File: src/rtl/sipo_frame_ctrl_pkg.sv
// Shared constants and state encoding for the serial-in/parallel-out frame controller.
package sipo_ctrl_pkg;

  localparam int unsigned N_DEF = 5;

  localparam logic [1:0] ST_IDLE  = 2'd0;
  localparam logic [1:0] ST_SHIFT = 2'd1;
  localparam logic [1:0] ST_LOAD  = 2'd2;

  typedef enum logic [1:0] {
    StIdle  = ST_IDLE,
    StShift = ST_SHIFT,
    StLoad  = ST_LOAD
  } state_e;

endpackage

File: src/rtl/sipo_frame_ctrl_if.sv
// Serial input, control and parallel output handshake bundle for sipo_frame_ctrl.
interface sipo_frame_ctrl_if
  import sipo_ctrl_pkg::*;
#(
  parameter int unsigned N = N_DEF
);

  logic         start;
  logic         si_valid;
  logic         si;
  logic [N-1:0] out_data;
  logic         out_valid;
  logic         out_ready;
  logic         busy;
  logic         overrun;

  // master: bit source plus downstream consumer; slave: the controller
  modport master (
    output start, si_valid, si, out_ready,
    input  out_data, out_valid, busy, overrun
  );

  modport slave (
    input  start, si_valid, si, out_ready,
    output out_data, out_valid, busy, overrun
  );

endinterface

File: src/rtl/sipo_frame_ctrl_shreg.sv
// N-bit right-shifting serial-in register; first bit in ends up at q[0].
module sipo_shreg
  import sipo_ctrl_pkg::*;
#(
  parameter int unsigned N = N_DEF
) (
  input  logic         clk,
  input  logic         reset,
  input  logic         clr,
  input  logic         en,
  input  logic         si,
  output logic [N-1:0] q
);

  logic [N-1:0] q_q, q_d;

  always_comb begin
    q_d = q_q;
    if (clr) begin
      q_d = '0;
    end else if (en) begin
      q_d = {si, q_q[N-1:1]};
    end
  end

  always_ff @(posedge clk) begin
    if (reset) begin
      q_q <= '0;
    end else begin
      q_q <= q_d;
    end
  end

  assign q = q_q;

endmodule

File: src/rtl/sipo_frame_ctrl.sv
// Frame sequencer: counts N qualified serial bits after start, then moves the word
// into a valid/ready holding register, flagging words dropped while it is full.
module sipo_frame_ctrl
  import sipo_ctrl_pkg::*;
#(
  parameter int unsigned N = N_DEF
) (
  input  logic             clk,
  input  logic             reset,
  sipo_frame_ctrl_if.slave bus
);

  localparam int unsigned      CNT_W   = $clog2(N + 1);
  localparam logic [CNT_W-1:0] LastCnt = CNT_W'(N - 1);

  state_e           state_q, state_d;
  logic [CNT_W-1:0] cnt_q, cnt_d;
  logic [N-1:0]     out_data_q, out_data_d;
  logic             out_valid_q, out_valid_d;
  logic             busy_q, busy_d;
  logic             overrun_q, overrun_d;
  logic [N-1:0]     sreg;
  logic             sh_clr, sh_en;

  sipo_shreg #(
    .N (N)
  ) u_shreg (
    .clk   (clk),
    .reset (reset),
    .clr   (sh_clr),
    .en    (sh_en),
    .si    (bus.si),
    .q     (sreg)
  );

  always_comb begin
    state_d     = state_q;
    cnt_d       = cnt_q;
    out_data_d  = out_data_q;
    out_valid_d = out_valid_q;
    overrun_d   = overrun_q;
    sh_clr      = 1'b0;
    sh_en       = 1'b0;

    if (out_valid_q && bus.out_ready) begin
      out_valid_d = 1'b0;
    end

    unique case (state_q)
      StIdle: begin
        if (bus.start) begin
          state_d = StShift;
          cnt_d   = '0;
          sh_clr  = 1'b1;
        end
      end
      StShift: begin
        if (bus.si_valid) begin
          sh_en = 1'b1;
          // Leave SHIFT on the Nth bit so the count never wraps past N-1
          if (cnt_q == LastCnt) begin
            state_d = StLoad;
            cnt_d   = '0;
          end else begin
            cnt_d = cnt_q + CNT_W'(1);
          end
        end
      end
      StLoad: begin
        state_d = StIdle;
        // A word consumed on this edge frees the holding register for the new one
        if (!out_valid_q || bus.out_ready) begin
          out_data_d  = sreg;
          out_valid_d = 1'b1;
        end else begin
          overrun_d = 1'b1;
        end
      end
      default: begin
        state_d = StIdle;
      end
    endcase

    busy_d = (state_d != StIdle);
  end

  always_ff @(posedge clk) begin
    if (reset) begin
      state_q     <= StIdle;
      cnt_q       <= '0;
      out_data_q  <= '0;
      out_valid_q <= 1'b0;
      busy_q      <= 1'b0;
      overrun_q   <= 1'b0;
    end else begin
      state_q     <= state_d;
      cnt_q       <= cnt_d;
      out_data_q  <= out_data_d;
      out_valid_q <= out_valid_d;
      busy_q      <= busy_d;
      overrun_q   <= overrun_d;
    end
  end

  assign bus.out_data  = out_data_q;
  assign bus.out_valid = out_valid_q;
  assign bus.busy      = busy_q;
  assign bus.overrun   = overrun_q;

endmodule

File: src/flat_wrapper.sv
// flat-port wrapper written by rule: the top's interface ports become plain ports
module sipo_frame_ctrl_flat import sipo_ctrl_pkg::*;
#(
  parameter int unsigned N = N_DEF
)
  (clk, reset, bus_start, bus_si_valid, bus_si, bus_out_ready, bus_out_data, bus_out_valid, bus_busy, bus_overrun);
  sipo_frame_ctrl_if #(.N(N)) bus_i ();
  input  logic clk;
  input  logic reset;
  input wire logic [$bits(bus_i.start)-1:0] bus_start;
  input wire logic [$bits(bus_i.si_valid)-1:0] bus_si_valid;
  input wire logic [$bits(bus_i.si)-1:0] bus_si;
  input wire logic [$bits(bus_i.out_ready)-1:0] bus_out_ready;
  output wire logic [$bits(bus_i.out_data)-1:0] bus_out_data;
  output wire logic [$bits(bus_i.out_valid)-1:0] bus_out_valid;
  output wire logic [$bits(bus_i.busy)-1:0] bus_busy;
  output wire logic [$bits(bus_i.overrun)-1:0] bus_overrun;
  assign bus_i.start = bus_start;
  assign bus_i.si_valid = bus_si_valid;
  assign bus_i.si = bus_si;
  assign bus_i.out_ready = bus_out_ready;
  assign bus_out_data = bus_i.out_data;
  assign bus_out_valid = bus_i.out_valid;
  assign bus_busy = bus_i.busy;
  assign bus_overrun = bus_i.overrun;
  sipo_frame_ctrl #(.N(N)) u_core (.clk(clk), .reset(reset), .bus(bus_i));
endmodule
File: config.mk
export PLATFORM = ihp-sg13g2
export DESIGN_NAME = sipo_frame_ctrl_flat
export DESIGN_NICKNAME = d
export VERILOG_FILES = /design/src/rtl/sipo_frame_ctrl_pkg.sv /design/src/rtl/sipo_frame_ctrl_if.sv /design/src/rtl/sipo_frame_ctrl_shreg.sv /design/src/rtl/sipo_frame_ctrl.sv /design/src/flat_wrapper.sv
export SDC_FILE = /design/constraint.sdc
export NUM_CORES = 1
export LEC_CHECK = 0
export BUFFER_PORTS_ARGS = -buffer_cell sg13g2_buf_2
export CAP_MARGIN = 5
export CELL_PAD_IN_SITES_DETAIL_PLACEMENT = 0
export CELL_PAD_IN_SITES_GLOBAL_PLACEMENT = 1
export CORE_AREA = 24 24 87 90
export CTS_BUF_LIST = sg13g2_buf_2 sg13g2_buf_4 sg13g2_buf_8
export CTS_CLUSTER_SIZE = 6
export DETAILED_ROUTE_END_ITERATION = 10
export DIE_AREA = 0 0 111 114
export PLACE_DENSITY_LB_ADDON = 0.1
export SLEW_MARGIN = 20
export SYNTH_ARGS = -nofsm -noshare
export SYNTH_HDL_FRONTEND = slang
export SYNTH_SLANG_ARGS = --single-unit
File: constraint.sdc
create_clock -name clk -period 1 [get_ports clk]
set_input_delay 0.1 -clock clk [delete_from_list [all_inputs] [get_ports clk]]
set_output_delay 0.1 -clock clk [all_outputs]
set_load 0.005 [all_outputs]
==> out/qor.yml, run 1 <==
status: "finished, final reports clean"
leakagePower_uw: 0.126
ys_seq_elements: 18
root_buffer: "buf_2"
drv_fanout: 0
synth-xor-area-share: 0
grt_usage: 0.0307
p_per_area_nw_per_um2: 706
setup.worst_path.class: "reg -> reg"
clk_pin_slew_ps: 60
worst_pin_slew_ps: 183
die_x_um: 111
start_util: 0.405
ys_warn_count: 1
postSynthCellCount: 85
io_buffers: 13
multi_input_area_um2: 617
max_clock_freq_mhz: 1170
yosysUniqueCellTypes: 22
netlist_area_um2: 1540
max_slew_margin: 0.927
first_global_vias: 664
layout.nets: 130
drc: 0
clock-sinks: 18
synth-main-ff-cell: "dfrbpq_1"
cts_made_buffers: 5
clk_path_buf_depth: 2
finalWirelength_um: 2420
h-tree-depth: 2
vias_per_cell: 5.04
cts_tree: "built"
critPathRequiredTime_ps: 1070
yosysSeqAreaShare: 0.573
avgRoutedWirePerCell_um: 19.5
fin_tns_setup_ps: 0
drive_gt1_frac: 0.185
cp_max_fo: 8
diodes: 0
peakVddDrop_mv: 3.78
fin_skew_ps: 5.87
antenna_left: 0
first_pass_iters: 3
coreArea_um2: 3800
post-cts-setup-buffer-count: 0
antenna_found_initial: 0
hp-class: "in -> reg"
dieArea_um2: 12700
grt_overflow_total: 0
gp_congestion: 0.490
synth_compound_area_frac: 0.100
layout_min_cycle_time_ps: 852
finalSetupViolations: 0
synth-simple-area-share: 0.229
critPathCaptureType: "flop"
rsz0062_at_grt: "false"
period_share: 0.852
drv_slew: 0
yosys.area.top_type_share: 0.573
die_h_um: 114
avgSynthCellArea_um2: 18.1
fill_cells: 238
tap_cells: 0
crit_arrival_ps: 920
rows: 16
synth_comb_area_leader: "simple AND/OR/NAND/NOR gates"
fin_area_um2: 1850
fin_total_pwr_uw: 1300
muxShareOfSynthArea: 0.0719
grt_max_degree: 9
hold_viol_final: 0
clkLatencyLatePin_ps: 190
cap_violations: 0
yosysTopAreaCell: "dfrbpq_1"
startpoint_type: "flop"
placed_area_um2: 1790
synthTopCellsByArea: "dfrbpq_1 (57%), mux2_1 (5.9%), a21oi_1 (5.3%), o21ai_1 (4.7%), nand2_1 (4.2%)"
grt_pass1_wl_um: 4040
syn_to_final_growth_pct: 19.9
io_pins: 14
vias: 625
dp_hpwl_um: 1860
drt-initial-drc-count: 37
seq_area_um2: 884
==> where the power goes <==
part / internal, uW / total, uW / switching, uW
clock: 105 / 263 / 158
combinational: 24.9 / 55.4 / 30.5
sequential: 978 / 984 / 6.23
total: 1110 / 1300 / 195
==> synthesized netlist by cell type, types with 2 or more instances <==
master	n
dfrbpq_1	18
a21oi_1	9
nand2_1	9
o21ai_1	8
nor2_1	7
and2_1	5
mux2_1	5
nor2b_1	5
nor3_1	4
inv_1	2
nand3b_1	2
==> final timing paths <==
check	start	to	slack (ps)	cells after the start
worst min-delay path	reset	u_core.bus.out_valid$_SDFF_PP0_	90	2
worst max register to register	u_core.state_q[0]$_SDFF_PP0_	u_core.u_shreg.q[2]$_SDFFE_PP0P_	150	4
worst min register to register	u_core.u_shreg.q[0]$_SDFFE_PP0P_	u_core.bus.out_data[0]$_SDFFE_PP0P_	300	2
worst max-delay path	u_core.state_q[0]$_SDFF_PP0_	u_core.u_shreg.q[2]$_SDFFE_PP0P_	150	4
==> worst max-delay path: stages (launching register included) <==
cell      delay, ps
dfrbpq_2        240
nand3b_1         90
buf_1           160
mux2_1          160
and2_1           80
==> routing by layer <==
layer | wire length (um) | GRT usage
Metal2 | 1280 | 0.0764
Metal3 | 1140 | 0.0500
Metal4 | 0 | 0
Metal5 | 0 | 0
==> per-stage QoR <==
step / std cells / utilization / hold slack [ps] / setup WS [ps]
floorplan: 102 / - / 161 / 215
global placement: 117 / 0.470 / 277 / 126
detailed placement: 117 / 0.470 / 296 / 119
CTS: 124 / 0.485 / 88.5 / 81.9
global route: 124 / 0.485 / 83.1 / 44.6
finish: 124 / 0.485 / 94.2 / 148
==> registers in the layout (all words and copies together) (netlist names) <==
signal                cells
u_core.state_q            2
u_core.cnt_q              3
u_core.u_shreg.q          5
u_core.bus.overrun        1
u_core.bus.out_valid      1
u_core.bus.busy           1
u_core.bus.out_data       5
==> area by class of cell <==
type	instances	share of cell area
clock inverter	2	0.00590
tie	18	0.0708
timing repair buffer	17	0.0796
clock buffer	5	0.0246
sequential	18	0.479
inverter	2	0.00590
multi-input combinational	62	0.334
==> what timing repair did <==
action	in CTS	in global routing
hold buffers	0	0
resized for setup	0	1
setup endpoints to repair	0	5
==> cells by family (layout without fill, tap and decap cells) <==
| logic type | after synthesis | count (layout) |
|---|---|---|
| AOI/OAI and AO/OA | 17 | 17 |
| buffers and inverters | 4 | 26 |
| DFF | 18 | 18 |
| muxes | 6 | 6 |
| other | 1 | 18 |
| and+or+nand+nor | 39 | 39 |
==> cell usage in the layout, fill, tap and decap left out <==
master	n
a21oi_1	9
and4_1	1
nor2b_1	5
nand4_1	1
nand2_1	9
mux2_2	1
buf_2	18
nand2b_1	1
dfrbpq_2	1
nor2_2	1
nor2b_2	1
and2_1	5
mux2_1	5
nor3_1	4
o21ai_1	8
buf_1	4
nand3b_1	2
inv_1	4
nor2_1	7
dfrbpq_1	17
nor4_1	1
nand2b_2	1
tiehi	18
(Power assumes the default switching activity.)
==> inputs of run 2 (changes only) <==
- PLACE_DENSITY_LB_ADDON: 0.1 -> 0.05
==> run 2 against run 1 <==
Worst hold slack got worse by 4.5 ps. Critical path type unchanged. Cell area down 0.39%. Sequential power is essentially flat.
==> out/qor.yml, run 2 (synthesized netlist as in run 1, its figures left out) <==
avgRoutedWirePerCell_um: 20.3  # +3.6%
cp_max_fo: 8  # unchanged
utilization: 0.483  # -0.00191
clkLatencyLatePin_ps: 190  # about the same
dieArea_um2: 12700  # unchanged
fin_skew_ps: 4.70  # -1.17 ps
vias: 631  # +0.96%
tap_cells: 0  # unchanged
finalWirelength_um: 2490  # +2.8%
drv_slew: 0  # unchanged
coreArea_um2: 3800  # unchanged
critPathRequiredTime_ps: 1060  # about the same
drive_gt1_frac: 0.187  # +0.00151
finalSetupViolations: 0  # unchanged
leakagePower_uw: 0.126  # -0.41%
h-tree-depth: 2  # unchanged
antenna_left: 0  # unchanged
rrSetupSlack_ps: 120  # -30 ps
status: "finished, final reports clean"
drc: 0  # unchanged
grt_usage: 0.0310  # +0.000247
grt_max_degree: 9  # unchanged
drv_fanout: 0  # unchanged
clk_pin_slew_ps: 60  # about the same
first_global_vias: 695  # +4.7%
die_h_um: 114  # unchanged
critPathCaptureType: "flop"
max_clock_freq_mhz: 1140  # -2.9%
reg2reg_depth: 4  # unchanged
drt-initial-drc-count: 34  # -8.1%
fin_total_pwr_uw: 1300  # -0.25%
rsz0062_at_grt: "false"
io_pins: 14  # unchanged
io_buffers: 13  # unchanged
fin_tns_setup_ps: 0  # unchanged
clock-sinks: 18  # unchanged
layout.nets: 129  # -0.77%
clk_path_buf_depth: 2  # unchanged
grt_overflow_total: 0  # unchanged
endpoint: "u_core.bus.out_data[3]$_SDFFE_PP0P_"
grt_pass1_wl_um: 4170  # +3.2%
crit_arrival_ps: 940  # +20 ps
final_common_cell: "buf_2"
cts_resized: 0  # unchanged
first_pass_iters: 4  # +1
layout_common_cells: "buf_2 (19), dfrbpq_1 (18), tiehi (18), nand2_1 (9), a21oi_1 (9)"
start_util: 0.405  # unchanged
die_x_um: 111  # unchanged
hold_viol_final: 0  # unchanged
startpoint_type: "flop"
syn_to_final_growth_pct: 19.5
cts_made_buffers: 5  # unchanged
worst_pin_slew_ps: 180  # -2.46 ps
holdWs_ps: 89.7  # -4.49 ps
vias_per_cell: 5.13  # +1.8%
root_buffer: "buf_2"
setup.worst_path.class: "reg -> reg"
layout_min_cycle_time_ps: 877  # +25.1 ps
gp_congestion: 0.492  # +0.31%
r2r-end: "u_core.bus.out_data[3]$_SDFFE_PP0P_"
peakVddDrop_mv: 3.11  # -18%
hp-class: "in -> reg"
period_share: 0.877  # +0.0251
dp_hpwl_um: 1880  # +0.95%
post-cts-setup-buffer-count: 0  # unchanged
diodes: 0  # unchanged
cts_hold_buf: 0  # unchanged
crit_path_start: "u_core.state_q[0]$_SDFF_PP0_"
cap_violations: 0  # unchanged
p_per_area_nw_per_um2: 707  # +0.15%
antenna_found_initial: 0  # unchanged
fill_cells: 239  # +0.42%
rows: 16  # unchanged
max_slew_margin: 0.928  # +0.000981
r2r-start: "u_core.state_q[0]$_SDFF_PP0_"
cts_tree: "built"
-- run 2: cell count changes in the layout (fill, tap and decap cells not counted), sizes merged --
cell	before	now
buf	22	21
-- run 2: area by class of cell --
class	instances	area, um^2	area share
clock buffers	5	45.4	0.0247
flip-flops and latches	18	882	0.480
multi-input cells	62	617	0.336
inverters	2	10.9	0.00592
clock inverters	2	10.9	0.00592
tie cells	18	131	0.0711
repair buffers	16	142	0.0770
-- run 2: worst min path at each step --
| stage | slack (ps) | depth (start not counted) | from | endpoint |
|---|---|---|---|---|
| after global routing | 80 | 2 | reset | u_core.cnt_q[2]$_SDFFE_PP0P_ |
| final | 90 | 2 | reset | u_core.cnt_q[2]$_SDFFE_PP0P_ |
| after floorplan | 160 | 1 | reset | u_core.state_q[1]$_SDFF_PP0_ |
| after detailed placement | 290 | 2 | u_core.bus.overrun$_SDFFE_PP0P_ | u_core.bus.overrun$_SDFFE_PP0P_ |
| after CTS | 90 | 2 | reset | u_core.cnt_q[2]$_SDFFE_PP0P_ |
| after global placement | 280 | 2 | u_core.bus.overrun$_SDFFE_PP0P_ | u_core.bus.overrun$_SDFFE_PP0P_ |
-- run 2: routing by layer --
layer,global-route usage,wire [um],vias to the layer above
Metal1,-,-,360
Metal2,0.0794,1350,269
Metal3,0.0486,1140,2
Metal4,0,5,0
Metal5,0,0,-
-- run 2: critical path: stages (launching register included) --
cell and delay, ps:
dfrbpq_1 260, nand2b_2 190, nor2_2 130, nand2_1 90, a21oi_1 70
-- run 2: metrics by stage --
| step | instance area (um^2) | cells | worst slack, ps |
|---|---|---|---|
| after CTS | 1840 | 123 | 120 |
| after floorplan | 1660 | 102 | 215 |
| after detailed placement | 1780 | 116 | 138 |
| final | 1840 | 123 | 123 |
| after global routing | 1840 | 123 | 33.7 |
| after global placement | 1780 | 116 | 133 |
-- run 2: where the power goes --
group          switching (uW)  internal [uW]
Combinational            30.4           25.3
Clock                     155            105
Sequential               6.98            977
Total                     192           1110
==> inputs of run 3 (changes only) <==
- BUFFER_PORTS_ARGS: -buffer_cell sg13g2_buf_2 -> unset
- DONT_BUFFER_PORTS: unset -> 1
- PLACE_DENSITY_LB_ADDON: 0.05 -> 0.1
==> run 3 against run 2 <==
Routed wire length is 4.4% lower. Final cell count is 8.9% lower. First-iteration DRC count increased by 62%. Via count down 3.6%. Die area did not move. Flip-flop and latch count did not move. Clock skew rose by 4.8 ps. Register-to-register slack is essentially flat. Critical endpoint is now u_core.cnt_q[2]$_SDFFE_PP0P_. Largest cell class unchanged. Highest routed layer unchanged.
==> out/qor.yml, run 3 (synthesized netlist as in run 1, its figures left out) <==
dieArea_um2: 12700  # unchanged
io_buffers: 0  # -13
crit_path_start: "u_core.state_q[0]$_SDFF_PP0_"
cts_resized: 0  # unchanged
coreArea_um2: 3800  # unchanged
leakagePower_uw: 0.133  # +5.6%
grt_pass1_wl_um: 3780  # -9.3%
cap_violations: 0  # unchanged
cts_tree: "built"
fin_total_pwr_uw: 1300  # -0.30%
start_util: 0.405  # unchanged
cts_hold_buf: 2  # +2
critPathBufInv: 0  # unchanged
wl_metal2_um: 1250  # -7.0%
finalSetupViolations: 0  # unchanged
clk_path_buf_depth: 2  # unchanged
stdcell_count: 112  # -8.9%
cp_top_family: "flip-flops"
status: "finished, final reports clean"
die_h_um: 114  # unchanged
cp_cell_sequence: "mux2_2, and4_1, o21ai_1, a21oi_1"
post-cts-setup-buffer-count: 0  # unchanged
placed_area_um2: 1660  # -7.0%
h-tree-depth: 2  # unchanged
io_pins: 14  # unchanged
fin_skew_ps: 9.52  # +4.82 ps
grt_usage: 0.0293  # -0.00173
p_per_area_nw_per_um2: 739  # +4.5%
drt-initial-drc-count: 55  # +62%
vias: 608  # -3.6%
vias_per_cell: 5.43  # +5.8%
dp_hpwl_um: 1750  # -6.7%
crit_path_max_incr_delay_ps: 270  # about the same
peakVddDrop_mv: 5.30  # +70%
grt_overflow_total: 0  # unchanged
rows: 16  # unchanged
hold_viol_final: 0  # unchanged
tap_cells: 0  # unchanged
worst_pin_slew_ps: 185  # +4.53 ps
utilization: 0.461  # -0.0224
finalWirelength_um: 2380  # -4.4%
antenna_found_initial: 0  # unchanged
layout_min_cycle_time_ps: 871  # -5.86 ps
layout_common_cells: "dfrbpq_1 (18), tiehi (18), nand2_1 (9), a21oi_1 (9), o21ai_1 (8)"
crit_path_top_delay_cell: "dfrbpq_1"
gp_congestion: 0.487  # -1.0%
cp_max_fo: 8  # unchanged
drv_fanout: 0  # unchanged
layout.nets: 118  # -8.5%
crit_arrival_ps: 940  # about the same
root_buffer: "buf_2"
r2r-start: "u_core.state_q[0]$_SDFF_PP0_"
grt_max_degree: 12  # +3
syn_to_final_growth_pct: 13.9
highest_layer: "Metal4"
max_slew_margin: 0.926  # -0.00181
critPathRequiredTime_ps: 1070  # about the same
diodes: 0  # unchanged
metal4_length_um: 16  # +220%
hp-class: "in -> reg"
drc: 0  # unchanged
antenna_left: 0  # unchanged
fin_tns_setup_ps: 0  # unchanged
clock-sinks: 18  # unchanged
critPathCaptureType: "flop"
wl_metal3_um: 1110  # -2.1%
clk_pin_slew_ps: 60  # about the same
die_x_um: 111  # unchanged
drive_gt1_frac: 0.0893  # -0.0977
rsz0062_at_grt: "false"
setup.worst_path.class: "reg -> reg"
cts_made_buffers: 5  # unchanged
startpoint_type: "flop"
first_pass_iters: 4  # unchanged
period_share: 0.871  # -0.00586
dp_cells: 102  # -12%
hp-start: "bus_si_valid"
avgRoutedWirePerCell_um: 21.3  # +5.0%
clkLatencyLatePin_ps: 190  # about the same
max_clock_freq_mhz: 1150  # +0.67%
drv_slew: 0  # unchanged
first_global_vias: 605  # -13%
fin_area_um2: 1750  # -4.6%
[run 3: worst paths after layout]
| kind | cells after the start | endpoint | slack (ps) |
|---|---|---|---|
| worst min-delay path | 2 | u_core.cnt_q[1]$_SDFFE_PP0P_ | 50 |
| worst min register to register | 2 | u_core.bus.overrun$_SDFFE_PP0P_ | 300 |
| worst max-delay path | 4 | u_core.cnt_q[2]$_SDFFE_PP0P_ | 130 |
| worst max register to register | 4 | u_core.cnt_q[2]$_SDFFE_PP0P_ | 130 |
[run 3: per-stage QoR]
step / setup slack (ps) / hold WS (ps)
4_1_cts: 122 / 43.4
3_3_place_gp: 135 / 164
5_1_grt: 5.17 / 35.6
2_1_floorplan: 215 / 161
3_5_place_dp: 147 / 163
6_report: 129 / 45.5
[run 3: routing by layer]
metal,vias to the layer above,track usage
Metal1,339,-
Metal2,261,0.0737
Metal3,8,0.0469
Metal4,0,0
Metal5,-,0
[run 3: report_power, final]
part	switching (uW)	total [uW]	internal (uW)
logic	26.4	49.7	23.3
registers	6.98	984	977
clock network	157	262	105
[run 3: layout make-up]
class | instances | area (um^2)
Fill cell | 234 | 2050
Sequential cell | 18 | 882
Multi-Input combinational cell | 62 | 617
Tie cell | 18 | 131
Timing Repair Buffer | 5 | 56.2
Clock buffer | 5 | 45.4
Clock inverter | 2 | 10.9
Inverter | 2 | 10.9
